The PDK used here is IHP SG13G2 with a modified .lib file: the timing, capacitance and power values were changed, while the .lef, .gds and wire RC files are unchanged. All results below are for the modified .lib, and differ from what the original PDK gives.

===== src/rtl/elevator_call_scheduler.sv =====
// SCAN-style call scheduler for a 4-floor car: latches calls, sequences travel and door timers.
// Latency: door opens the cycle after a call at an idle floor; no backpressure, calls sampled every cycle.
module elevator_call_scheduler #(
    parameter int TRAVEL_CYCLES = 8,
    parameter int DOOR_CYCLES   = 6,
    parameter int TMR_W         = 8
) (
    input  logic       clk,
    input  logic       rst,
    input  logic [3:0] call,
    input  logic       door_hold,
    output logic [1:0] floor,
    output logic       dir,
    output logic       moving,
    output logic       door_open,
    output logic       arrive,
    output logic [3:0] pending
);

    typedef enum logic [1:0] {
        IDLE = 2'd0,
        MOVE = 2'd1,
        DOOR = 2'd2
    } state_t;

    localparam logic [TMR_W-1:0] TRAVEL_LOAD = TMR_W'(TRAVEL_CYCLES - 1);
    localparam logic [TMR_W-1:0] DOOR_LOAD   = TMR_W'(DOOR_CYCLES - 1);
    localparam logic [TMR_W-1:0] TMR_ONE     = TMR_W'(1);

    state_t           state, state_nxt;
    logic [1:0]       floor_nxt;
    logic             dir_nxt;
    logic [TMR_W-1:0] timer, timer_nxt;
    logic             arrive_nxt;
    logic [3:0]       clr;
    logic [3:0]       req;
    logic [3:0]       floor_oh;
    logic [3:0]       next_oh;
    logic [1:0]       step_floor;
    logic             above;
    logic             below;

    // Same-cycle calls count as requests so an idle car reacts on the very next edge.
    assign req        = pending | call;
    assign floor_oh   = 4'b0001 << floor;
    assign above      = |(req & (4'b1110 << floor));
    assign below      = |(req & ~(4'b1111 << floor));
    assign step_floor = dir ? (floor - 2'd1) : (floor + 2'd1);
    assign next_oh    = 4'b0001 << step_floor;

    assign moving    = (state == MOVE);
    assign door_open = (state == DOOR);

    always_comb begin
        state_nxt  = state;
        floor_nxt  = floor;
        dir_nxt    = dir;
        timer_nxt  = timer;
        arrive_nxt = 1'b0;
        clr        = 4'b0000;
        case (state)
            IDLE: begin
                if (req[floor]) begin
                    state_nxt = DOOR;
                    clr       = floor_oh;
                    timer_nxt = DOOR_LOAD;
                end else if (above && (!dir || !below)) begin
                    dir_nxt   = 1'b0;
                    state_nxt = MOVE;
                    timer_nxt = TRAVEL_LOAD;
                end else if (below) begin
                    dir_nxt   = 1'b1;
                    state_nxt = MOVE;
                    timer_nxt = TRAVEL_LOAD;
                end
            end
            MOVE: begin
                if (timer != '0) begin
                    timer_nxt = timer - TMR_ONE;
                end else begin
                    floor_nxt  = step_floor;
                    arrive_nxt = 1'b1;
                    if (|(req & next_oh)) begin
                        state_nxt = DOOR;
                        clr       = next_oh;
                        timer_nxt = DOOR_LOAD;
                    end else begin
                        timer_nxt = TRAVEL_LOAD;
                    end
                end
            end
            DOOR: begin
                // A call for the floor the door is already open at only extends the dwell.
                clr = floor_oh;
                if (door_hold || call[floor]) begin
                    timer_nxt = DOOR_LOAD;
                end else if (timer != '0) begin
                    timer_nxt = timer - TMR_ONE;
                end else begin
                    state_nxt = IDLE;
                end
            end
            default: begin
                state_nxt = IDLE;
            end
        endcase
    end

    always_ff @(posedge clk or posedge rst) begin
        if (rst) begin
            state   <= IDLE;
            floor   <= 2'd0;
            dir     <= 1'b0;
            timer   <= '0;
            arrive  <= 1'b0;
            pending <= 4'b0000;
        end else begin
            state   <= state_nxt;
            floor   <= floor_nxt;
            dir     <= dir_nxt;
            timer   <= timer_nxt;
            arrive  <= arrive_nxt;
            pending <= req & ~clr;
        end
    end

endmodule


===== config.mk =====
export PLATFORM = ihp-sg13g2
export DESIGN_NAME = elevator_call_scheduler
export DESIGN_NICKNAME = d
export VERILOG_FILES = /design/src/rtl/elevator_call_scheduler.sv
export SDC_FILE = /design/constraint.sdc
export NUM_CORES = 1
export LEC_CHECK = 0
export ABC_AREA = 1
export CORE_AREA = 18 18 81 84
export DETAILED_ROUTE_END_ITERATION = 7
export DIE_AREA = 0 0 99 102
export DONT_BUFFER_PORTS = 1
export HOLD_SLACK_MARGIN = 0.15
export LIB_FILES = /design/modified/sg13g2_stdcell_typ_1p20V_25C.lib
export PLACE_DENSITY_LB_ADDON = 0.3
export SLEW_MARGIN = 25
export SYNTH_ARGS = -nofsm -noshare
export SYNTH_HDL_FRONTEND = slang
export SYNTH_SLANG_ARGS = --single-unit

===== constraint.sdc =====
create_clock -name clk -period 1 [get_ports clk]
set_clock_uncertainty 0.05 [all_clocks]
set_input_delay 0 -clock clk [delete_from_list [all_inputs] [get_ports clk]]
set_output_delay 0 -clock clk [all_outputs]
set_load 0.005 [all_outputs]

===== ihp-sg13g2_excerpts/config.mk =====
# Some lines of ihp-sg13g2/config.mk
# The design's config.mk overrides what is set with ?=.
export DONT_USE_CELLS += \
sg13g2_lgcp_1 \
sg13g2_sighold \
sg13g2_slgcp_1 \
sg13g2_dfrbp_2
export IO_PLACER_V ?= Metal2
export IO_PLACER_H ?= Metal3
export MIN_ROUTING_LAYER    ?= Metal2
export MAX_ROUTING_LAYER    ?= Metal5

===== ihp-sg13g2_excerpts/tech.lef =====
# Some lines of ihp-sg13g2/lef/sg13g2_tech.lef
LAYER Metal1
  TYPE ROUTING ;
  DIRECTION HORIZONTAL ;
  PITCH 0.42 ;
  WIDTH 0.16 ;
END Metal1
LAYER Metal2
  TYPE ROUTING ;
  DIRECTION VERTICAL ;
  PITCH 0.48 ;
  WIDTH 0.20 ;
END Metal2
LAYER Metal3
  TYPE ROUTING ;
  DIRECTION HORIZONTAL ;
  PITCH 0.42 ;
  WIDTH 0.20 ;
END Metal3
LAYER Metal4
  TYPE ROUTING ;
  DIRECTION VERTICAL ;
  PITCH 0.48 ;
  WIDTH 0.20 ;
END Metal4
LAYER Metal5
  TYPE ROUTING ;
  DIRECTION HORIZONTAL ;
  PITCH 0.42 ;
  WIDTH 0.20 ;
END Metal5
# Some lines of ihp-sg13g2/lef/sg13g2_stdcell.lef
SITE CoreSite
  CLASS CORE ;
  SIZE 0.48 BY 3.78 ;
END CoreSite

===== ihp-sg13g2_excerpts/setRC.tcl =====
# Some lines of ihp-sg13g2/setRC.tcl
# Resistance in kohm and capacitance in pF, per um of wire. Final timing uses extracted values instead.
set_layer_rc -layer Metal2 -resistance 2.53519E-03 -capacitance 1.69121E-04
set_layer_rc -layer Metal3 -resistance 1.54329E-03 -capacitance 1.82832E-04
set_layer_rc -layer Metal4 -resistance 6.31424E-04 -capacitance 1.66454E-04
set_layer_rc -layer Metal5 -resistance 6.84051E-04 -capacitance 8.57431E-05
set_wire_rc -signal -resistance 2.07259E-03 -capacitance 1.73072E-04
set_wire_rc -clock -resistance 2.48603E-03 -capacitance 1.44812E-04

===== ihp-sg13g2_excerpts/modified/cells.lib =====
/* modified .lib (not the original values) */
/* An excerpt, not the whole library; the values are the modified ones that the flow read. It holds,
   for a selection of cell families, the type with the most instances after synthesis of the first
   run. Some cells of the worst setup path after synthesis of the first run are included. Some of
   that path's arcs have their delay table, with only the index points near the path's slews and
   loads. Further tables are examples, with their first few index points only. Everything else is
   left out. */
/* /design/modified/sg13g2_stdcell_typ_1p20V_25C.lib (modified) */
library (sg13g2_stdcell_typ_1p20V_25C) {
  delay_model : table_lookup;
  capacitive_load_unit (1,pf);
  leakage_power_unit : "1pW";
  time_unit : "1ns";
  voltage_unit : "1V";
  nom_voltage : 1.2;
  power_lut_template (POWER_7x7ds1) {
    variable_1 : input_transition_time;
    variable_2 : total_output_net_capacitance;
  }
  lu_table_template (TIMING_DELAY_7x7ds1) {
    variable_1 : input_net_transition;
    variable_2 : total_output_net_capacitance;
  }
  power_lut_template (passive_POWER_7x1ds1) {
    variable_1 : input_transition_time;
  }
  cell (sg13g2_a21oi_1) {
    area : 9.072;
    cell_leakage_power : 148.82;
    pin (Y) {
      direction : "output";
      function : "!((A1*A2)+B1)";
      timing () {
        related_pin : "A1";
        timing_sense : negative_unate;
        timing_type : combinational;
        cell_rise (TIMING_DELAY_7x7ds1) {
          index_1 ("0.0186, 0.0966");
          index_2 ("0.001, 0.0234, 0.039");
          values ( \
            "0.0295534, 0.112583, 0.169304", \
            "0.0457681, 0.133032, 0.19002" \
          );
        }
      }
    }
    pin (A1) {
      direction : "input";
      capacitance : 0.00277281;
      rise_capacitance : 0.00274705;
      fall_capacitance : 0.00279857;
    }
    pin (A2) {
      direction : "input";
      capacitance : 0.00280553;
      rise_capacitance : 0.00284815;
      fall_capacitance : 0.00276291;
    }
    pin (B1) {
      direction : "input";
      capacitance : 0.00264803;
      rise_capacitance : 0.0027129;
      fall_capacitance : 0.00258317;
    }
  }
  cell (sg13g2_and3_1) {
    area : 12.7008;
    cell_leakage_power : 197.994;
    pin (X) {
      direction : "output";
      function : "(A*B*C)";
      timing () {
        related_pin : "A";
        timing_sense : positive_unate;
        timing_type : combinational;
        cell_rise (TIMING_DELAY_7x7ds1) {
          index_1 ("0.0186, 0.0966, 0.174");
          index_2 ("0.001, 0.0234");
          values ( \
            "0.0647283, 0.119166", \
            "0.087624, 0.142429", \
            "0.104291, 0.160201" \
          );
        }
      }
    }
    pin (A) {
      direction : "input";
      capacitance : 0.00187643;
      rise_capacitance : 0.00187116;
      fall_capacitance : 0.00188169;
    }
    pin (B) {
      direction : "input";
      capacitance : 0.00186066;
      rise_capacitance : 0.00189183;
      fall_capacitance : 0.00182949;
    }
    pin (C) {
      direction : "input";
      capacitance : 0.00186664;
      rise_capacitance : 0.00190669;
      fall_capacitance : 0.00182658;
    }
  }
  cell (sg13g2_buf_4) {
    area : 14.5152;
    pin (X) {
      direction : "output";
      function : "A";
      timing () {
        related_pin : "A";
        timing_sense : positive_unate;
        timing_type : combinational;
        cell_fall (TIMING_DELAY_7x7ds1) {
          index_1 ("0.0186, 0.0966, 0.174");
          index_2 ("0.001, 0.0936, 0.156");
          values ( \
            "0.0643179, 0.130445, 0.166921", \
            "0.10284, 0.170007, 0.206644", \
            "0.128261, 0.197576, 0.23418" \
          );
        }
      }
    }
    pin (A) {
      direction : "input";
      capacitance : 0.00259151;
      rise_capacitance : 0.00270144;
      fall_capacitance : 0.00248158;
    }
  }
  cell (sg13g2_buf_8) {
    area : 23.5872;
    cell_leakage_power : 706.544;
    pin (X) {
      direction : "output";
      function : "A";
    }
    pin (A) {
      direction : "input";
      capacitance : 0.00599605;
      rise_capacitance : 0.0060962;
      fall_capacitance : 0.0058959;
    }
  }
  cell (sg13g2_dfrbpq_1) {
    area : 48.9888;
    cell_leakage_power : 357.361;
    pin (Q) {
      direction : "output";
      function : "IQ";
      timing () {
        related_pin : "CLK";
        timing_sense : non_unate;
        timing_type : rising_edge;
        cell_fall (TIMING_DELAY_7x7ds1) {
          index_1 ("0.0186, 0.0966");
          index_2 ("0.001, 0.0234");
          values ( \
            "0.0956567, 0.129653", \
            "0.118974, 0.153049" \
          );
        }
      }
    }
    pin (CLK) {
      direction : "input";
      capacitance : 0.00188338;
      rise_capacitance : 0.00201916;
      fall_capacitance : 0.00172498;
      internal_power () {
        rise_power (passive_POWER_7x1ds1) {
          index_1 ("0.0186, 0.0966");
          values ( \
            "0.0127038, 0.0122596" \
          );
        }
      }
    }
    pin (D) {
      direction : "input";
      capacitance : 0.000965342;
      rise_capacitance : 0.00095848;
      fall_capacitance : 0.00097221;
    }
    pin (RESET_B) {
      direction : "input";
      capacitance : 0.00345893;
      rise_capacitance : 0.00346568;
      fall_capacitance : 0.0034533;
    }
    ff (IQ,IQN) {
      clear : "RESET_B'";
      clocked_on : "CLK";
      next_state : "D";
    }
  }
  cell (sg13g2_inv_1) {
    area : 5.4432;
    cell_leakage_power : 83.1642;
    pin (Y) {
      direction : "output";
      function : "!(A)";
      timing () {
        related_pin : "A";
        timing_sense : negative_unate;
        timing_type : combinational;
        cell_rise (TIMING_DELAY_7x7ds1) {
          index_1 ("0.0186, 0.0966, 0.174");
          index_2 ("0.001, 0.0234, 0.039");
          values ( \
            "0.0150122, 0.0619747, 0.09354", \
            "0.0290784, 0.0929867, 0.12581", \
            "0.0361053, 0.117552, 0.154203" \
          );
        }
      }
      internal_power () {
        related_pin : "A";
        rise_power (POWER_7x7ds1) {
          index_1 ("0.0186, 0.0966, 0.174");
          index_2 ("0.001, 0.0234");
          values ( \
            "0.00142727, 0.00183538", \
            "0.00142684, 0.0016082", \
            "0.00159932, 0.00155584" \
          );
        }
      }
    }
    pin (A) {
      direction : "input";
      capacitance : 0.00237998;
      rise_capacitance : 0.00242294;
      fall_capacitance : 0.00233704;
    }
  }
  cell (sg13g2_nand2_1) {
    area : 7.2576;
    cell_leakage_power : 90.1826;
    pin (Y) {
      direction : "output";
      function : "!(A*B)";
      internal_power () {
        related_pin : "B";
        rise_power (POWER_7x7ds1) {
          index_1 ("0.0186, 0.0966, 0.174");
          index_2 ("0.001, 0.0234, 0.039");
          values ( \
            "0.00210997, 0.00226955, 0.00224286", \
            "0.00194495, 0.00212231, 0.00212793", \
            "0.00207079, 0.0020556, 0.00209574" \
          );
        }
      }
    }
    pin (A) {
      direction : "input";
      capacitance : 0.00199129;
      rise_capacitance : 0.00202007;
      fall_capacitance : 0.00196251;
    }
    pin (B) {
      direction : "input";
      capacitance : 0.0020549;
      rise_capacitance : 0.00213626;
      fall_capacitance : 0.00197354;
    }
  }
  cell (sg13g2_nand2_2) {
    area : 10.8864;
    pin (Y) {
      direction : "output";
      function : "!(A*B)";
      timing () {
        related_pin : "A";
        timing_sense : negative_unate;
        timing_type : combinational;
        cell_fall (TIMING_DELAY_7x7ds1) {
          index_1 ("0.0186, 0.0966");
          index_2 ("0.001, 0.0468, 0.078");
          values ( \
            "0.0210968, 0.0976501, 0.148189", \
            "0.0369848, 0.129113, 0.180265" \
          );
        }
      }
    }
    pin (A) {
      direction : "input";
      capacitance : 0.00385822;
      rise_capacitance : 0.00392211;
      fall_capacitance : 0.00379433;
    }
    pin (B) {
      direction : "input";
      capacitance : 0.00394206;
      rise_capacitance : 0.00410709;
      fall_capacitance : 0.00377703;
    }
  }
  cell (sg13g2_nor2_1) {
    area : 7.2576;
    cell_leakage_power : 116.922;
    pin (Y) {
      direction : "output";
      function : "!(A+B)";
    }
    pin (A) {
      direction : "input";
      capacitance : 0.00255417;
      rise_capacitance : 0.00253023;
      fall_capacitance : 0.00257811;
    }
    pin (B) {
      direction : "input";
      capacitance : 0.00245201;
      rise_capacitance : 0.00251393;
      fall_capacitance : 0.00239009;
    }
  }
  cell (sg13g2_nor2b_2) {
    area : 12.7008;
    pin (Y) {
      direction : "output";
      function : "!(A+!B_N)";
      timing () {
        related_pin : "A";
        timing_sense : negative_unate;
        timing_type : combinational;
        cell_rise (TIMING_DELAY_7x7ds1) {
          index_1 ("0.0186, 0.0966, 0.174");
          index_2 ("0.001, 0.0468");
          values ( \
            "0.0248847, 0.135204", \
            "0.0415573, 0.163817", \
            "0.0499796, 0.191016" \
          );
        }
      }
    }
    pin (A) {
      direction : "input";
      capacitance : 0.00476419;
      rise_capacitance : 0.0048955;
      fall_capacitance : 0.00463288;
    }
    pin (B_N) {
      direction : "input";
      capacitance : 0.00225159;
      rise_capacitance : 0.00228902;
      fall_capacitance : 0.00221417;
    }
  }
  cell (sg13g2_o21ai_1) {
    area : 9.072;
    cell_leakage_power : 165.898;
    pin (Y) {
      direction : "output";
      function : "!((A1+A2)*B1)";
      timing () {
        related_pin : "A1";
        timing_sense : negative_unate;
        timing_type : combinational;
        cell_rise (TIMING_DELAY_7x7ds1) {
          index_1 ("0.0186, 0.0966");
          index_2 ("0.001, 0.0234");
          values ( \
            "0.046789, 0.156539", \
            "0.0667438, 0.179222" \
          );
        }
      }
    }
    pin (A1) {
      direction : "input";
      capacitance : 0.0030344;
      rise_capacitance : 0.00311776;
      fall_capacitance : 0.00295103;
    }
    pin (A2) {
      direction : "input";
      capacitance : 0.00300654;
      rise_capacitance : 0.00317479;
      fall_capacitance : 0.00283829;
    }
    pin (B1) {
      direction : "input";
      capacitance : 0.00288867;
      rise_capacitance : 0.00296966;
      fall_capacitance : 0.00280768;
    }
  }
  cell (sg13g2_xnor2_1) {
    area : 14.5152;
    cell_leakage_power : 210.348;
    pin (Y) {
      direction : "output";
      function : "!(A^B)";
      timing () {
        related_pin : "A";
        timing_sense : non_unate;
        timing_type : combinational;
        cell_rise (TIMING_DELAY_7x7ds1) {
          index_1 ("0.0186, 0.0966");
          index_2 ("0.001, 0.0234, 0.039");
          values ( \
            "0.0380773, 0.13049, 0.193443", \
            "0.0573565, 0.153008, 0.216215" \
          );
        }
      }
    }
    pin (A) {
      direction : "input";
      capacitance : 0.00404769;
      rise_capacitance : 0.00407159;
      fall_capacitance : 0.00402379;
    }
    pin (B) {
      direction : "input";
      capacitance : 0.00366358;
      rise_capacitance : 0.00367892;
      fall_capacitance : 0.00364825;
    }
  }
}

(results with the modified .lib)
# --- Cells and area after synthesis of the first run, for the excerpt's cell types ---
synth_cells_by_type:
  columns: ["lib_cell", "count", "area_um2"]
  rows:
  - ["nand2_1", 37, 268.5]
  - ["inv_1", 26, 141.5]
  - ["dfrbpq_1", 18, 881.8]
  - ["a21oi_1", 12, 108.9]
  - ["nor2_1", 12, 87.1]
  - ["nand2_2", 9, 98.0]
  - ["o21ai_1", 9, 81.6]
  - ["xnor2_1", 5, 72.6]
  - ["buf_8", 3, 70.8]
  - ["nor2b_2", 2, 25.4]
  - ["buf_4", 1, 14.5]
  - ["and3_1", 1, 12.7]
  - ["other types (13)", 33, 348.3]
  - ["all cells", 168, 2211.7]

# --- Worst setup path after synthesis of the first run, arc by arc ---
# No wires, ideal clock.
synth_path_start:
  path_type: "flip-flop to flip-flop"
  launch_clk_at_ns: 0.0000
synth_arcs:
  columns: ["lib_cell", "arc", "edges", "input_transition_ns", "load_cap_pF", "cell_delay_ns", "t_out_ns"]
  rows:
  - ["dfrbpq_1", "CLK to Q", "rise to fall", 0.0000, 0.0109, 0.1051, 0.1051]
  - ["nor2_2", "A to Y", "fall to rise", 0.0266, 0.0102, 0.0563, 0.1614]
  - ["nand4_1", "A to Y", "rise to fall", 0.0492, 0.0025, 0.0604, 0.2218]
  - ["buf_4", "A to X", "fall to fall", 0.0537, 0.0163, 0.0926, 0.3144]
  - ["nor2b_2", "A to Y", "fall to rise", 0.0295, 0.0040, 0.0346, 0.3491]
  - ["nand3_1", "A to Y", "rise to fall", 0.0298, 0.0070, 0.0641, 0.4132]
  - ["inv_1", "A to Y", "fall to rise", 0.0629, 0.0043, 0.0313, 0.4445]
  - ["nand2b_1", "B to Y", "rise to fall", 0.0252, 0.0020, 0.0334, 0.4779]
  - ["nand3_1", "A to Y", "fall to rise", 0.0222, 0.0061, 0.0315, 0.5094]
  - ["buf_8", "A to X", "rise to rise", 0.0341, 0.0401, 0.0811, 0.5905]
  - ["inv_8", "A to Y", "rise to fall", 0.0349, 0.0180, 0.0181, 0.6086]
  - ["nand2_2", "B to Y", "fall to rise", 0.0117, 0.0039, 0.0202, 0.6288]
  - ["nand2_2", "A to Y", "rise to fall", 0.0151, 0.0010, 0.0204, 0.6491]
synth_path_end:
  arrival_ns: 0.6491
  required_ns: 0.8787
  slack_ns: 0.2296

(results with the modified .lib)
==> results of run 1 <==
cell families (layout without fill, tap and decap cells):
group	Yosys count	after routing	share of synthesized area (%)
AOI/OAI and AO/OA	27	27	12.3
DFF	18	18	39.9
and+or+nand+nor	85	85	32.5
xor gates and xnor gates	6	6	3.94
buffers and inverters	32	57	11.4
stage by stage:
step	utilization [%]	area, µm²	power (W)	setup WS (ns)	instances
4_1_cts	60.2	2410	0.00264	0.0349	189
3_5_place_dp	54.5	2190	0.00234	0.0765	172
6_report	61.8	2480	0.00269	0.0548	193
5_1_grt	61.8	2480	0.00288	0.000821	193
2_1_floorplan	-	2210	0.00216	0.230	168
3_3_place_gp	54.5	2190	0.00231	0.115	172
cell type report:
cell class | instances | share of cell area, %
inverter | 28 | 6.81
timing repair buffer | 22 | 10.8
sequential | 18 | 35.6
multi-input combinational | 118 | 44.2
clock buffer | 7 | 2.56
power groups by stage:
stage	clock, W	sequential [W]	combinational, W
after floorplan	0	0.00145	0.000711
after global placement	0	0.00149	0.000823
after detailed placement	0	0.00150	0.000844
after CTS	0.000275	0.00148	0.000883
after global routing	0.000307	0.00150	0.00107
final	0.000267	0.00148	0.000936
per-layer routing:
metal	vias to the layer above	global-route usage, %	wire length, µm
Metal1	595	-	-
Metal2	536	15.2	2030
Metal3	40	9.59	1810
Metal4	0	0.564	281
Metal5	-	0	0
cells in the final DEF (no fill, tap or decap), types with 5 or more instances in the layout:
master	count
inv_1	25
nand2_1	37
nor2_1	9
xnor2_1	5
o21ai_1	9
dlygate4sd3_1	10
nand3_1	11
nor2_2	6
buf_1	8
nand2_2	9
buf_2	9
a21oi_1	12
dfrbpq_1	18
flip-flops by register name (all words and copies together) (netlist names):
signal   cells
pending      4
dir          1
timer        8
state        2
floor        2
arrive       1
repair_timing:
action | CTS | global route
hold endpoints to repair | 26 | 1
endpoints found under the setup margin | 0 | 10
hold buffers | 10 | 1
setup buffers | 0 | 3
resized for setup | 0 | 9
worst max-delay path, delay by kind of cell:
kind / cells / cell delay (ns)
simple gates: 8 / 0.45
buf+inv: 4 / 0.53
synthesized netlist by cell type:
master	instances
nor2_1	12
inv_1	26
a21oi_1	12
a21o_1	1
buf_8	3
dfrbpq_1	18
nor3_1	3
nor2b_2	2
a22oi_1	1
and2_1	1
inv_8	1
nand2_2	9
nor2_2	3
nand3_1	11
and3_1	1
nor2b_1	1
o21ai_1	9
buf_4	1
inv_2	1
nand2_1	37
nand2b_1	3
nand4_1	2
xnor2_1	5
a221oi_1	4
xor2_1	1
final timing paths:
kind	start	end	slack, ns	cells past startpoint
min	timer[6]	timer[6]	0.15	2
min in group asynchronous	rst	arrive	0.29	2
max	call[1]	timer[1]	0.05	12
max in group asynchronous	rst	state[1]	0.36	3
min reg2reg	timer[6]	timer[6]	0.15	2
max reg2reg	floor[1]	timer[4]	0.11	11
==> summary.txt, run 1 <==
Place
  • HPWL after detailed placement: 3.04 mm
  • Port bufs: 0
  • Gpl congestion: 0.455

Layout
  • Ratio of cells with drive above 1 in the final layout: 16.1%
  • Fillers: 214
  • Register Area: 882 µm²
  • Layout area overhead: 12.1%
  • Nets: 200
  • Antenna diodes: 0
  • Multi-input logic area: 0.00110 mm²

Synth
  • Yosys cell types: 25
  • Syn avg cell area: 13.2 µm²
  • FF+latch count, synth: 18
  • Fraction of synthesized cell area taken by the top area cell type: 39.9%
  • Yosys warnings: 1
  • Sequential-to-total area share from yosys stat: 39.9%
  • Mapped Area: 0.00221 mm²
  • Net Count, Synth: 175
  • Synth area leader: dfrbpq_1
  • Mapped Cells: 168
  • Main area contributors after synthesis: dfrbpq_1 40%, nand2_1 12%, inv_1 6.4%, a21oi_1 4.9%, nand3_1 4.5%

Power and ir drop
  • Combinational power share: 34.8%
  • Switching Power: 0.000764 W
  • Lkg Pwr: 87.6 nW
  • Flop pwr share: 55.2%
  • Int Power: 0.00192 W
  • PwrDens: 1080 mW/mm²
  • Worst ir drop on vdd: 0.00904 V
  • Clock power frac: 9.9%
  • Sw frac: 28.4%

Die
  • I/O Pins: 17
  • Die area: 0.0101 mm²
  • Die H: 102 µm
  • Core Region: 0.00401 mm²
  • Die Width: 99 µm
  • TAP cells: 0
  • Initial Utilization: 55.2%
  • Site Rows: 17

Worst setup path
  • Crit start category: primary input
  • Crit Path Max Fanout: 5
  • Arrival time at the worst endpoint: 1.01 ns
  • Critical path type: primary input to flip-flop
  • Slowest stage cell on the critical path: dlygate4sd3_1
  • Setup crit end kind: flip-flop
  • CP most frequent cell: nand2_1
  • Critical path, cell by cell: dlygate4sd3_1 -> inv_1 -> nand2_1 -> nand2_1 -> nand4_1 -> nor2_2 -> nand2_1 -> nand3_1 -> buf_4 -> inv_8 -> nand2_2 -> nand2_2
  • Worst path required time: 1.06 ns
  • Max incr delay on CP: 0.37 ns

STA
  • Least-Margin Pin Slew: 0.197 ns
  • Final Hold Fails: 0
  • Fin crit share: 94.5%
  • Hold WS: 0.152 ns
  • Pins over their fanout limit: 0
  • Fin. max-slew vios: 0
  • Max_slew headroom: 92.1%
  • Min cycle time layout: 0.945 ns
  • FMAX: 1.06 GHz
  • Unrepaired setup endpoints after global routing: false
  • Final setup vio count: 0
  • Setup TNS: 0 ns

CTS
  • Worst-path clk slew: 0.05 ns
  • TritonCTS Buffers: 5
  • Max clock buf depth: 2
  • CTS tree: done
  • H-tree levels: 2
  • Clock Latency Late Sink: 0.18 ns
  • CTS Root Cell: buf_2
  • CTS Sinks: 18

Global route
  • First-pass GRT wire length: 6.90 mm
  • Vias in the first global route: 1187
  • Antenna violations before repair: 0
  • GR Util All Layers: 6.20%
  • Gr ovfl total: 0
  • Largest net degree at the start of global routing: 9

Route
  • Vias per Instance: 6.07
  • TritonRoute pass-1 iters: 4
  • 1st-iter DRT viols: 138
  • Detailed-route DRC error count: 0
  • WL/cell: 21.3 µm
  • Via count: 1171
  • Routed Antenna Nets: 0
  • Total wire length: 4.12 mm

Status
  • Status: complete, no violations

Job
  • Max-capacitance violation count: 0

Worst hold path
  • Worst Hold Class: flip-flop to flip-flop
Power figures use the tool's default switching activity.
==> inputs of run 2 (changes only) <==
- CTS_BUF_LIST: not set -> sg13g2_buf_16
(results with the modified .lib)
==> run 2 against run 1 <==
Compared with the run above: the run now ends with hold timing unresolved; worst setup slack better by 0.027 ns; global-route usage is 0.073 points higher; final area increased by 4.2%; via count is 2.0% lower; power grew 25%; first-iteration DRC count shrank 25%; wire length decreased by 1.9%; maximum frequency increased by 2.9%; flip-flop and latch count is the same; critical path depth shrank 2; clock power rose to 3.4 times the previous value.
==> summary.txt, run 2 (synthesis gave the netlist of run 1 again) <==
Worst setup path
  • Crit Path Max Fanout: 7 (+2)
  • Setup crit end kind: flip-flop
  • Critical path type: flip-flop to flip-flop
  • Arrival time at the worst endpoint: 0.92 ns (-0.09 ns)
  • Crit start category: flip-flop
  • Worst path required time: 1.00 ns (-0.06 ns)

CTS
  • Max clock buf depth: 2 (unchanged)
  • CTS tree: done
  • CTS Sinks: 18 (unchanged)
  • Worst-path clk slew: 0.02 ns (-0.03 ns)
  • Clock Latency Late Sink: 0.13 ns (-0.05 ns)
  • CTS Root Cell: buf_16
  • TritonCTS Buffers: 5 (unchanged)
  • H-tree levels: 2 (unchanged)

Layout
  • Nets: 196 (-2.0%)
  • Multi-input logic area: 0.00108 mm² (-1.7%)
  • Fillers: 203 (-5.1%)
  • Layout area overhead: 16.8%
  • Commonest non-fill, non-tap cells in the layout: 37 x nand2_1, 28 x inv_1, 18 x dfrbpq_1, 12 x nor2_1, 12 x a21oi_1
  • Register Area: 882 µm² (unchanged)
  • Largest register FFs: 8 (unchanged)
  • Antenna diodes: 0 (unchanged)
  • Biggest registers after layout: timer x8, pending x4
  • Commonest non-fill, non-tap cell in the layout: nand2_1
  • Top reg by flops: timer
  • Ratio of cells with drive above 1 in the final layout: 12.7% (-3.4 points)

Place
  • HPWL after detailed placement: 3.04 mm (unchanged)
  • Gpl congestion: 0.455 (unchanged)
  • Port bufs: 0 (unchanged)

Worst hold path
  • Worst Hold Class: primary input to flip-flop

Global route
  • Antenna violations before repair: 0 (unchanged)
  • GR Util All Layers: 6.27% (+0.073 points)
  • Gr ovfl total: 0 (unchanged)
  • First-pass GRT wire length: 6.88 mm (-0.30%)
  • Largest net degree at the start of global routing: 9 (unchanged)
  • Vias in the first global route: 1147 (-3.4%)

STA
  • Fin crit share: 91.8% (-2.7 points)
  • Final Hold Fails: 3 (+3)
  • Final setup vio count: 0 (unchanged)
  • Hold WS: -0.0711 ns (-0.223 ns)
  • Unrepaired setup endpoints after global routing: false
  • Least-Margin Pin Slew: 0.207 ns (+0.0106 ns)
  • Setup TNS: 0 ns (unchanged)
  • FMAX: 1.09 GHz (+2.9%)
  • Pins over their fanout limit: 0 (unchanged)
  • Max_slew headroom: 91.7% (-0.42 points)
  • Min cycle time layout: 0.918 ns (-0.0270 ns)
  • Fin. max-slew vios: 0 (unchanged)

Power and ir drop
  • Worst ir drop on vdd: 0.0152 V (+68%)
  • Total power: 0.00335 W (+25%)
  • Lkg Pwr: 87.7 nW (+0.17%)
  • PwrDens: 1300 mW/mm² (+20%)

Route
  • WL/cell: 21.4 µm (+0.18%)
  • 1st-iter DRT viols: 104 (-25%)
  • Routed Antenna Nets: 0 (unchanged)
  • Detailed-route DRC error count: 0 (unchanged)
  • Total wire length: 4.04 mm (-1.9%)
  • Vias per Instance: 6.07 (about the same)
  • TritonRoute pass-1 iters: 4 (unchanged)
  • Via count: 1147 (-2.0%)

Job
  • Max-capacitance violation count: 0 (unchanged)

Die
  • Die H: 102 µm (unchanged)
  • Die Width: 99 µm (unchanged)
  • Core Region: 0.00401 mm² (unchanged)
  • Initial Utilization: 55.2% (unchanged)
  • TAP cells: 0 (unchanged)
  • Site Rows: 17 (unchanged)
  • I/O Pins: 17 (unchanged)
  • Die area: 0.0101 mm² (unchanged)

Status
  • Status: complete, but fails checks
  • Violated checks: hold timing
run 2: cell types whose count changed in the layout (fill, tap and decap cells not counted), moves of 3 or more:
cell / previous run / this run
inv_1: 25 / 28
buf_2: 9 / 1
dlygate4sd3_1: 10 / 6
nor2_2: 6 / 3
buf_16: 0 / 5
nor2_1: 9 / 12
run 2: where the power goes:
| part | switching (W) | internal (W) |
|---|---|---|
| logic | 0.000520 | 0.000423 |
| registers | 0.000108 | 0.00138 |
| clock network | 0.000193 | 0.000723 |
| total | 0.000821 | 0.00253 |
run 2: final timing paths:
kind	slack, ns	endpoint	startpoint	cells after the start
max	0.08	timer[2]	floor[0]	10
min	-0.07	pending[3]	call[3]	2
max reg2reg	0.08	timer[2]	floor[0]	10
min reg2reg	0.15	state[1]	state[1]	2
max in group asynchronous	0.30	state[1]	rst	3
min in group asynchronous	0.34	timer[1]	rst	2
run 2: layer usage:
metal / wire (µm) / track usage (%)
Metal2: 2070 / 15.8
Metal3: 1790 / 9.81
Metal4: 177 / 0
Metal5: 0 / 0
run 2: worst max-delay path: stages, from the launching register on:
cell      delay (ns)
dfrbpq_1        0.14
inv_1           0.08
nor2_1          0.04
nand2_1         0.03
nand4_1         0.14
nor2_2          0.08
nand2_1         0.04
nand3_1         0.05
buf_8           0.09
nand2_1         0.06
o21ai_1         0.04
run 2: final cells by class:
cell class / instances / share of cell area, %
clock buffers: 5 / 8.78
clock inverters: 2 / 0.421
multi-input cells: 118 / 41.7
repair buffers: 18 / 8.50
inverters: 28 / 6.46
flip-flops and latches: 18 / 34.1
run 2: metrics by stage:
stage | cell area (µm²) | utilization, % | hold slack, ns | instances | setup WS, ns
6_report | 2580 | 64.4 | -0.0711 | 189 | 0.0818
5_1_grt | 2580 | 64.4 | -0.0647 | 189 | 0.00971
4_1_cts | 2510 | 62.5 | -0.0754 | 184 | 0.0347
3_5_place_dp | 2190 | 54.5 | 0.0512 | 172 | 0.0765
3_3_place_gp | 2190 | 54.5 | 0.0512 | 172 | 0.115
2_1_floorplan | 2210 | - | 0.0420 | 168 | 0.230
run 2: what timing repair did:
action	4_1_cts	5_1_grt
setup endpoints to repair	0	8
setup buffers	0	4
resized for setup	0	5
hold buffers	5	1
hold endpoints to repair	25	9
==> inputs of run 3 (changes only) <==
- CELL_PAD_IN_SITES_DETAIL_PLACEMENT: not set -> 0
- CELL_PAD_IN_SITES_GLOBAL_PLACEMENT: not set -> 1
- CORE_AREA: 18 18 81 84 -> not set
- CORE_UTILIZATION: not set -> 48
- DIE_AREA: 0 0 99 102 -> not set
(results with the modified .lib)
==> run 3 against run 2 <==
Compared with the run above: the run still ends with hold timing unresolved; combinational power is 1% lower; register-to-register slack better by 0.02 ns; global-route usage fell by 0.57 points; power fell by 0.26%; largest cell class unchanged; die area up 4.8%; non-clock buffer count decreased by 1; highest routed layer unchanged; maximum frequency grew 2.2%; core utilization decreased by 4.6 points; sequential share of layout area up 0.070 points; clock power barely moved.
==> summary.txt, run 3 (synthesis gave the netlist of run 1 again) <==
Die
  • Die Width: 103 µm (+3.9%)
  • Die H: 103 µm (+0.86%)
  • Die area: 0.0106 mm² (+4.8%)
  • Core Region: 0.00432 mm² (+7.7%)
  • Initial Utilization: 51.2% (-3.9 points)
  • I/O Pins: 17 (unchanged)
  • Site Rows: 17 (unchanged)
  • TAP cells: 0 (unchanged)

Global route
  • GR Util All Layers: 5.69% (-0.57 points)
  • First-pass GRT wire length: 6.72 mm (-2.3%)
  • Vias in the first global route: 1172 (+2.2%)
  • Largest net degree at the start of global routing: 9 (unchanged)
  • Gr ovfl total: 0 (unchanged)
  • Antenna violations before repair: 0 (unchanged)

Layout
  • Ratio of cells with drive above 1 in the final layout: 14.9% (+2.2 points)
  • Commonest non-fill, non-tap cells in the layout: 36 x nand2_1, 28 x inv_1, 17 x dfrbpq_1, 11 x a21oi_1, 11 x nand3_1
  • Finished Layout Cells: 188 (-0.53%)
  • Final Cell Area: 0.00258 mm² (unchanged)
  • Fillers: 234 (+15%)
  • Antenna diodes: 0 (unchanged)
  • Final Core Density: 59.8% (-4.6 points)
  • Largest register FFs: 8 (unchanged)
  • Top reg by flops: timer
  • Nets: 195 (-0.51%)
  • Biggest registers after layout: timer x8, pending x4
  • Commonest non-fill, non-tap cell in the layout: nand2_1
  • Layout area overhead: 16.8% (unchanged)

CTS
  • H-tree levels: 2 (unchanged)
  • Post-CTS Setup Repair Bufs: 0 (unchanged)
  • CTS Sinks: 18 (unchanged)
  • Max clock buf depth: 2 (unchanged)
  • TritonCTS Buffers: 5 (unchanged)
  • CTS tree: done
  • CTS Root Cell: buf_16
  • Clock Latency Late Sink: 0.13 ns (about the same)
  • Worst-path clk slew: 0.02 ns (about the same)

STA
  • Setup TNS: 0 ns (unchanged)
  • Final setup vio count: 0 (unchanged)
  • Fin crit share: 89.9% (-1.9 points)
  • Min cycle time layout: 0.899 ns (-0.0195 ns)
  • Pins over their fanout limit: 0 (unchanged)
  • Fin. max-slew vios: 0 (unchanged)
  • Final Hold Fails: 3 (unchanged)
  • Least-Margin Pin Slew: 0.194 ns (-0.0132 ns)
  • Max_slew headroom: 92.3% (+0.53 points)
  • FMAX: 1.11 GHz (+2.2%)
  • Hold WS: -0.0616 ns (+0.00952 ns)

Place
  • Placed insts: 175 (+1.7%)
  • HPWL after detailed placement: 2.95 mm (-2.9%)
  • Gpl congestion: 0.454 (-0.15%)
  • Port bufs: 0 (unchanged)
  • Placed Area: 0.00221 mm² (+0.91%)

Worst setup path
  • Worst path required time: 1.01 ns (about the same)
  • Arrival time at the worst endpoint: 0.91 ns (about the same)
  • Crit Path Max Fanout: 7 (unchanged)
  • Setup crit end kind: flip-flop
  • Crit start category: flip-flop
  • Critical path type: flip-flop to flip-flop

Job
  • Max-capacitance violation count: 0 (unchanged)

Worst hold path
  • Worst Hold Class: primary input to flip-flop

Route
  • TritonRoute pass-1 iters: 4 (unchanged)
  • Vias per Instance: 5.96 (-1.8%)
  • WL/cell: 20.3 µm (-4.8%)
  • Routed Antenna Nets: 0 (unchanged)
  • Detailed-route DRC error count: 0 (unchanged)
  • Via count: 1120 (-2.4%)
  • Total wire length: 3.83 mm (-5.3%)
  • 1st-iter DRT viols: 81 (-22%)

Status
  • Status: complete, but fails checks
  • Violated checks: hold timing

Power and ir drop
  • Worst ir drop on vdd: 0.0136 V (-11%)
  • PwrDens: 1290 mW/mm² (-0.26%)
  • Total power: 0.00334 W (-0.26%)
  • Lkg Pwr: 101 nW (+15%)
run 3: worst max-delay path, cell delays in order, from the launching register on:
cell and delay [ns]:
dfrbpq_1 0.16, inv_1 0.09, nor3_1 0.11, nor2_2 0.05, nand3_1 0.03, nand2b_1 0.05
nand3_1 0.09, buf_4 0.12, inv_8 0.02, nand2_2 0.03, nand2_2 0.02
run 3: path summary, 6_finish.rpt:
path                            startpoint         end  slack, ns  depth (start not counted)
worst max-delay path              floor[0]    timer[1]       0.10                         10
worst min-delay path               call[0]  pending[0]      -0.06                          2
worst max register to register    floor[0]    timer[1]       0.10                         10
worst min register to register    state[1]    state[1]       0.14                          2
max in group asynchronous              rst    timer[4]       0.36                          3
min in group asynchronous              rst      arrive       0.30                          2
run 3: layout make-up:
class	count	area [µm²]	area share (%)
flip-flops and latches	18	884	34.2
multi-input cells	118	1090	42.3
repair buffers	17	201	7.79
inverters	28	167	6.46
clock inverters	2	10.9	0.421
clock buffers	5	227	8.78
run 3: stage by stage:
stage / hold WS (ns) / worst slack [ns]
after floorplan: 0.0420 / 0.230
after global placement: 0.0515 / 0.101
after detailed placement: 0.0515 / 0.0844
after CTS: -0.0638 / 0.00306
after global routing: -0.0590 / -0.00701
final: -0.0616 / 0.101
run 3: what timing repair did:
item	4_1_cts	5_1_grt
hold endpoints to repair	19	8
gates resized for setup	0	9
endpoints found under the setup margin	0	13
hold buffers	6	1
run 3: where the power goes:
part	internal, W	switching (W)	total, W
registers	0.00138	0.000108	0.00149
clock network	0.000723	0.000191	0.000915
logic	0.000418	0.000517	0.000934
run 3: routing by layer:
metal	global-route usage [%]	routed length, µm
Metal2	14.0	1800
Metal3	9.35	1890
Metal4	0	138
Metal5	0	0
